===== src/rtl/clk_div_pkg.sv =====
`default_nettype none
// +----------------------------------------------------------------------------+
// | Module      : clk_div_pkg                                                  |
// | Description : Shared width defaults and reset-ratio helper for the divider |
// |               bank.                                                        |
// | Revision    : 1.0 - initial release                                        |
// +----------------------------------------------------------------------------+
package clk_div_pkg;

    localparam int CNT_W_DEF = 16;

    typedef logic [CNT_W_DEF-1:0] div_t;

    // Reset ratio of channel idx: ch0=/2, ch1=/4, ... ch9=/20.
    function automatic int unsigned def_div(input int unsigned idx);
        return 2 * (idx + 1);
    endfunction

endpackage
`default_nettype wire


===== src/rtl/clk_div_ch.sv =====
`default_nettype none
// +----------------------------------------------------------------------------+
// | Module      : clk_div_ch                                                   |
// | Description : One divide-by-N channel with shadowed ratio applied only at  |
// |               period boundaries.                                           |
// | Revision    : 1.0 - initial release                                        |
// +----------------------------------------------------------------------------+
module clk_div_ch
    import clk_div_pkg::*;
#(
    parameter int          CNT_W   = CNT_W_DEF,
    parameter int unsigned DEF_DIV = 2
) (
    input  logic             clk,
    input  logic             rst,
    input  logic             i_sync,
    input  logic             i_we,
    input  logic [CNT_W-1:0] i_div,
    output logic             o_cout,
    output logic             o_pend
);

    localparam logic [CNT_W-1:0] c_def = CNT_W'(DEF_DIV);
    localparam logic [CNT_W-1:0] c_one = CNT_W'(1);
    localparam logic [CNT_W-1:0] c_two = CNT_W'(2);

    logic [CNT_W-1:0] r_shadow;
    logic [CNT_W-1:0] r_div_act;
    logic [CNT_W-1:0] r_cnt;
    logic             r_cout;
    logic             r_pend;

    logic             w_enabled;
    logic             w_apply;
    logic             w_high;

    // A disabled channel sits permanently at a period boundary.
    assign w_enabled = (r_div_act >= c_two);
    assign w_apply   = !w_enabled || (r_cnt == (r_div_act - c_one));
    assign w_high    = w_enabled && (r_cnt < (r_div_act >> 1));

    always_ff @(posedge clk) begin
        if (rst) begin
            r_shadow  <= c_def;
            r_div_act <= c_def;
            r_cnt     <= '0;
            r_cout    <= 1'b0;
            r_pend    <= 1'b0;
        end else if (i_sync) begin
            if (r_pend) begin
                r_div_act <= r_shadow;
            end
            r_cnt  <= '0;
            r_cout <= 1'b0;
            if (i_we) begin
                r_shadow <= i_div;
                r_pend   <= 1'b1;
            end else begin
                r_pend   <= 1'b0;
            end
        end else begin
            r_cout <= w_high;
            if (w_apply) begin
                r_cnt  <= '0;
                r_pend <= 1'b0;
                // A write landing on the boundary bypasses the shadow wait.
                if (i_we) begin
                    r_shadow  <= i_div;
                    r_div_act <= i_div;
                end else if (r_pend) begin
                    r_div_act <= r_shadow;
                end
            end else begin
                r_cnt <= r_cnt + c_one;
                if (i_we) begin
                    r_shadow <= i_div;
                    r_pend   <= 1'b1;
                end
            end
        end
    end

    assign o_cout = r_cout;
    assign o_pend = r_pend;

endmodule
`default_nettype wire


===== src/rtl/clk_div_bank.sv =====
`default_nettype none
// +----------------------------------------------------------------------------+
// | Module      : clk_div_bank                                                 |
// | Description : NUM_CH glitch-free programmable clock dividers. Define       |
// |               CLK_DIV_BANK_SYNC_EN to add the sync_i phase-align strobe.   |
// | Revision    : 1.0 - initial release                                        |
// +----------------------------------------------------------------------------+
module clk_div_bank
    import clk_div_pkg::*;
#(
    parameter  int NUM_CH = 10,
    parameter  int CNT_W  = CNT_W_DEF,
    localparam int CH_W   = (NUM_CH > 1) ? $clog2(NUM_CH) : 1
) (
    input  logic              clk,
    input  logic              rst,
`ifdef CLK_DIV_BANK_SYNC_EN
    input  logic              sync_i,
`endif
    input  logic              cfg_we,
    input  logic [CH_W-1:0]   cfg_ch,
    input  logic [CNT_W-1:0]  cfg_div,
    output logic [NUM_CH-1:0] cout,
    output logic [NUM_CH-1:0] pend
);

    logic              w_sync;
    logic [NUM_CH-1:0] w_we;

`ifdef CLK_DIV_BANK_SYNC_EN
    assign w_sync = sync_i;
`else
    assign w_sync = 1'b0;
`endif

    // Out-of-range cfg_ch matches no channel, so such writes vanish.
    for (genvar g = 0; g < NUM_CH; g++) begin : g_ch
        assign w_we[g] = cfg_we && (cfg_ch == CH_W'(g));

        clk_div_ch #(
            .CNT_W   (CNT_W),
            .DEF_DIV (def_div(g))
        ) u_ch (
            .clk    (clk),
            .rst    (rst),
            .i_sync (w_sync),
            .i_we   (w_we[g]),
            .i_div  (cfg_div),
            .o_cout (cout[g]),
            .o_pend (pend[g])
        );
    end

endmodule
`default_nettype wire


===== config.mk =====
export PLATFORM = ihp-sg13g2
export DESIGN_NAME = clk_div_bank
export DESIGN_NICKNAME = d
export VERILOG_FILES = /design/src/rtl/clk_div_pkg.sv /design/src/rtl/clk_div_ch.sv /design/src/rtl/clk_div_bank.sv
export SDC_FILE = /design/constraint.sdc
export NUM_CORES = 1
export LEC_CHECK = 0
export BUFFER_PORTS_ARGS = -buffer_cell sg13g2_buf_2
export CORE_ASPECT_RATIO = 0.6
export CORE_MARGIN = 17
export CORE_UTILIZATION = 39
export DETAILED_ROUTE_END_ITERATION = 12
export PLACE_DENSITY_LB_ADDON = 0.12
export SKIP_LAST_GASP = 1
export SYNTH_ARGS = -nofsm -noshare
export SYNTH_HDL_FRONTEND = slang
export SYNTH_SLANG_ARGS = --single-unit

===== constraint.sdc =====
create_clock -name clk -period 2.65 [get_ports clk]
set_clock_uncertainty 0.15 [all_clocks]
set_input_delay 0.53 -clock clk [delete_from_list [all_inputs] [get_ports clk]]
set_output_delay 0.53 -clock clk [all_outputs]
set_load 0.1 [all_outputs]

==> results.cfg, run 1 <==
[outcome]
status = complete, but fails checks
violations = max-fanout violations

[final_layout]
antennaDiodeCount = 0
nets = 4257
area_growth_pct = 7.82
post-route-cell-area_sq_mm = 0.0629
num-fill-cells = 9034
layout_common_cells = dfrbpq_1, tiehi, nor2_1
drive_gt1_share_pct = 4.32

[placed_design]
io_buffers = 42
gp_congestion = 0.440
dpl_cell_area_sq_mm = 0.0592
post-dp-hpwl_mm = 86.0

[routing]
drcViolationCount = 0
routedWlPerCell_um = 26.2
ant_nets = 0
dr.pass1.iters = 5
routed_wl_mm = 111
vias_per_cell = 5.81
first_iter_violations = 940
routed-via-count = 24600

[pwr]
power_density_mw_per_mm2 = 297
leakage_nw = 5520
irDropWorstVdd_v = 0.0180

[clock_network]
htreeDepth = 4
cts_resized = 0
cts_buffers = 80
ctsHoldBuffers = 0
clockRootBuffer = buf_16
cts_tree = built
cts_max_path_buffers = 3
postCtsSetupBuffers = 0
worst_skew_pair.late_latency_ns = 0.35
clock-sinks = 500
path_clk_slew_ns = 0.03

[synth]
synth_seq_cells = 500
syn_inst = 3931
yosys_warnings = 1
syn_area_per_cell_sq_um = 14.8
synth-seq-area-share_pct = 42.0
syn_area_sq_mm = 0.0583
synth_cell_type_count = 36

[worst_setup_path]
cp_slowest_stage_delay_ns = 0.33
critPathTopFamily = simple AND/OR/NAND/NOR gates
crit_required_ns = 2.72
worstPathArrival_ns = 2.34
crit_fanout = 8
criticalPathCategory = flip-flop to flip-flop
path_cells = or4_1, nor4_2, xor2_1, a21oi_1, a21oi_1, nand4_1, a21oi_2, buf_2, a21o_1
cp_common_cell = a21oi_1
worst_setup_path_start_kind = flip-flop
end_kind = flip-flop
cp_num_buf_inv = 1
crit_slowest_cell = nand4_1

[sta]
drv_slew = 0
max_freq_mhz = 440
slew_headroom_pct = 81.4
rsz0062_at_grt = no
final-hold-violation-count = 0
period_minus_slack_ns = 2.27
fin_setup_tns_ns = 0
finalCritPeriodShare_pct = 85.7
tightestPinTransition_ns = 0.465
drv_fanout = 1
setup_viol = 0

[global_route]
grt_pass1_wl_mm = 173
grt_usage_pct = 8.07
antenna_found_initial = 0
grt_max_degree = 17
overflow = 0
first_global_vias = 26200

[job]
cap_violations = 0

[worst_hold_path]
hold_path_class = flip-flop to flip-flop

[floorplan]
start_util_pct = 39.7
die-width_um = 533
io_pins = 43
fp.dieH_um = 334
tapCellCount = 0
std_cell_rows = 78
core_area_sq_mm = 0.147
dieArea_sq_mm = 0.178
==> area by class of cell <==
| type | instances | area [sq um] | area share (%) |
|---|---|---|---|
| inverters | 179 | 974 | 1.55 |
| clock buffers | 81 | 3670 | 5.84 |
| multi-input cells | 2692 | 27900 | 44.4 |
| tie cells | 500 | 3630 | 5.77 |
| repair buffers | 281 | 2210 | 3.52 |
| flip-flops and latches | 500 | 24500 | 38.9 |
| clock inverters | 1 | 10.9 | 0.0173 |
==> stage by stage <==
step                      power [mW]  setup WS [ns]  hold slack, ns  std cells  utilization [%]
after floorplan                 11.7          0.595           0.132       4430                -
after global placement          11.9          0.325           0.157       4152             40.3
after detailed placement        11.9          0.365           0.162       4152             40.3
after CTS                       18.8          0.395           0.169       4234             42.8
after global routing            19.3          0.185           0.185       4234             42.8
final                           18.7          0.379           0.168       4234             42.8
==> sequential cells by signal, summed over array words and instances (netlist names) <==
| signal | cells |
|---|---|
| g_ch.u_ch.o_pend | 10 |
| g_ch.u_ch.o_cout | 10 |
| g_ch.u_ch.r_div_act | 160 |
| g_ch.u_ch.r_shadow | 160 |
| g_ch.u_ch.r_cnt | 160 |
==> synthesized netlist by cell type <==
library cell  instances  area (sq um)
dfrbpq_1            500         24500
buf_1               355          2580
nor2_1              317          2300
nand2_1             316          2290
o21ai_1             204          1850
a21oi_1             188          1710
xnor2_1             181          2630
inv_1               179           974
nor2b_1             177          1610
nand2b_1            167          1520
nand3_1             155          1410
mux2_1              143          2590
buf_2               136          1230
and2_1              131          1190
xor2_1              111          1610
nor3_1               99           898
nand4_1              69           751
nor4_1               57           621
a21o_1               53           673
a221oi_1             53           769
buf_4                53           769
a22oi_1              44           477
nand3b_1             43           546
and3_1               37           470
or2_1                36           327
and4_1               34           494
or4_1                25           363
or3_1                24           305
buf_8                14           330
nor4_2               13           283
nor3_2                9           147
a21oi_2               2          29.0
nand2_2               2          21.8
nor2_2                2          21.8
buf_16                1          45.4
tiehi                 1          7.26
==> kinds of logic (layout without fill, tap and decap cells) <==
kind of cell	after synthesis	count (layout)	share of synthesized area [%]
DFF	500	500	42.0
muxes	143	143	4.45
xor gates and xnor gates	292	292	7.27
other	1	500	0.0124
AOI/OAI and AO/OA	544	544	9.44
buffers and inverters	738	542	10.2
and+or+nand+nor	1713	1713	26.7
==> path summary, 6_finish.rpt <==
kind / startpoint / to / slack, ns / depth (start not counted)
setup reg to reg: g_ch[4].u_ch.r_div_act[4] / g_ch[4].u_ch.r_div_act[10] / 0.38 / 9
setup / recovery: g_ch[4].u_ch.r_div_act[4] / g_ch[4].u_ch.r_div_act[10] / 0.38 / 9
hold reg to reg: g_ch[6].u_ch.r_shadow[8] / g_ch[6].u_ch.r_shadow[8] / 0.17 / 2
hold / removal: g_ch[6].u_ch.r_shadow[8] / g_ch[6].u_ch.r_shadow[8] / 0.17 / 2
==> worst reg2reg max path, stage by stage (launching register included) <==
cell and delay (ns):
dfrbpq_1 0.25, or4_1 0.30, nor4_2 0.20, xor2_1 0.15
a21oi_1 0.08, a21oi_1 0.13, nand4_1 0.33, a21oi_2 0.24
buf_2 0.18, a21o_1 0.13
==> power by group <==
group	total, mW	internal, mW	switching, mW
clock	6.82	4.44	2.37
sequential	10.5	10.4	0.131
combinational	1.34	0.486	0.854
==> metal layers <==
metal	vias to the layer above	global-route usage, %	routed length [um]	share of wire [%]
Metal4	0	0.0210	1030	0.93
Metal3	166	16.4	61200	55
Metal1	13400	-	-	-
Metal2	11000	15.6	48700	44
Metal5	-	0	0	0
No activity file was read; power rests on OpenSTA's default activity.
==> run 2, diff against run 1 <==
--- a/config.mk
+++ b/config.mk
@@ -10,6 +10,7 @@
 export CORE_MARGIN = 17
 export CORE_UTILIZATION = 39
 export DETAILED_ROUTE_END_ITERATION = 12
+export MAX_ROUTING_LAYER = Metal4
 export PLACE_DENSITY_LB_ADDON = 0.12
 export SKIP_LAST_GASP = 1
 export SYNTH_ARGS = -nofsm -noshare
==> results.cfg, run 2 (same netlist as run 1, synthesis figures left out) <==
[worst_setup_path]
path_cells = nor4_1, buf_1, mux2_1, mux2_1, o21ai_1, and4_1, a21oi_2, nor2_1, buf_2, mux2_1
crit_fanout = 7
cp_num_buf_inv = 2
crit_required_ns = 2.72
cp_common_cell = mux2_1
cp_slowest_stage_delay_ns = 0.29
critPathTopFamily = simple AND/OR/NAND/NOR gates
worstPathArrival_ns = 2.33
worst_setup_path_start_kind = flip-flop
criticalPathCategory = flip-flop to flip-flop
crit_slowest_cell = nor4_1
end_kind = flip-flop

[final_layout]
drive_gt1_share_pct = 4.32
nets = 4257
antennaDiodeCount = 0
reg_top3 = g_ch.u_ch.r_cnt: 160 flops, g_ch.u_ch.r_div_act: 160 flops, g_ch.u_ch.r_shadow: 160 flops
num-fill-cells = 9034
seq_area_sq_mm = 0.0245
area_growth_pct = 7.82
layout_common_cells = dfrbpq_1, tiehi, nor2_1
stdcell_count = 4234
post-route-cell-area_sq_mm = 0.0629
multi_input_area_sq_mm = 0.0279

[floorplan]
fp.dieH_um = 334
dieArea_sq_mm = 0.178
die-width_um = 533
core_area_sq_mm = 0.147
start_util_pct = 39.7
tapCellCount = 0
std_cell_rows = 78
io_pins = 43

[pwr]
irDropWorstVdd_v = 0.0180
leakage_nw = 5520
power_density_mw_per_mm2 = 297

[routing]
drcViolationCount = 0
ant_nets = 0
routed_wl_mm = 111
drt-metal2-wl_mm = 48.7
routedWlPerCell_um = 26.3
dr.pass1.iters = 5
vias_per_cell = 5.80
first_iter_violations = 918
top_layer = Metal4
routed-via-count = 24500
metal3WireLength_mm = 61.3
dr_wl_metal4_mm = 1.10

[clock_network]
cts_tree = built
cts_buffers = 80
ctsHoldBuffers = 0
worst_skew_pair.late_latency_ns = 0.35
postCtsSetupBuffers = 0
path_clk_slew_ns = 0.03
cts_resized = 0
clockRootBuffer = buf_16
clock-sinks = 500
htreeDepth = 4
cts_max_path_buffers = 3

[global_route]
grt_max_degree = 17
grt_usage_pct = 11.1
grt_pass1_wl_mm = 173
first_global_vias = 26400
antenna_found_initial = 0
overflow = 0

[sta]
drv_fanout = 1
fin_setup_tns_ns = 0
rsz0062_at_grt = no
fin_ws_ns = 0.392
tightestPinTransition_ns = 0.474
setup_viol = 0
max_freq_mhz = 443
period_minus_slack_ns = 2.26
drv_slew = 0
final-hold-violation-count = 0
finalCritPeriodShare_pct = 85.2
slew_headroom_pct = 81.1

[job]
cap_violations = 0

[outcome]
violations = max-fanout violations
status = complete, but fails checks

[placed_design]
io_buffers = 42
post-dp-hpwl_mm = 86.0
placed_cells = 4152
pre_cts_ws_ns = 0.365
dpl_cell_area_sq_mm = 0.0592
gp_congestion = 0.539

[worst_hold_path]
hold_path_class = flip-flop to flip-flop
[run 2: final cells by class]
class | instances | area share (%)
multi-input combinational | 2692 | 44.4
sequential | 500 | 38.9
clock buffer | 81 | 5.84
tie | 500 | 5.77
timing repair buffer | 281 | 3.52
inverter | 179 | 1.55
clock inverter | 1 | 0.0173
[run 2: worst reg2reg max path, stage by stage, from the launching register on]
cell	delay, ns
dfrbpq_1	0.23
nor4_1	0.29
buf_1	0.20
mux2_1	0.18
mux2_1	0.11
o21ai_1	0.12
and4_1	0.20
a21oi_2	0.07
nor2_1	0.20
buf_2	0.21
mux2_1	0.18
[run 2: through the flow]
step                hold WS (ns)  utilization [%]  power [mW]
global placement           0.157             40.3        11.9
global route               0.185             42.8        19.3
floorplan                  0.132                -        11.7
CTS                        0.169             42.8        18.8
detailed placement         0.162             40.3        11.9
finish                     0.165             42.8        18.7
[run 2: final timing paths]
kind                             startpoint                    endpoint  slack [ns]  cells after the start
setup / recovery  g_ch[3].u_ch.r_div_act[1]  g_ch[3].u_ch.r_div_act[13]        0.39                     10
setup reg to reg  g_ch[3].u_ch.r_div_act[1]  g_ch[3].u_ch.r_div_act[13]        0.39                     10
hold reg to reg    g_ch[1].u_ch.r_shadow[9]    g_ch[1].u_ch.r_shadow[9]        0.16                      2
hold / removal     g_ch[1].u_ch.r_shadow[9]    g_ch[1].u_ch.r_shadow[9]        0.16                      2
[run 2: per-layer routing]
metal   vias up  global-route usage (%)
Metal3      156                    16.4
Metal1    13400                       -
Metal2    11000                    15.7
Metal5        -                       -
Metal4        0                  0.0187
[run 2: power breakdown]
part           switching [mW]  internal [mW]  total, mW
Sequential              0.131           10.4       10.5
Combinational           0.854          0.486       1.34
Clock                    2.36           4.44       6.81
Total                    3.35           15.3       18.7
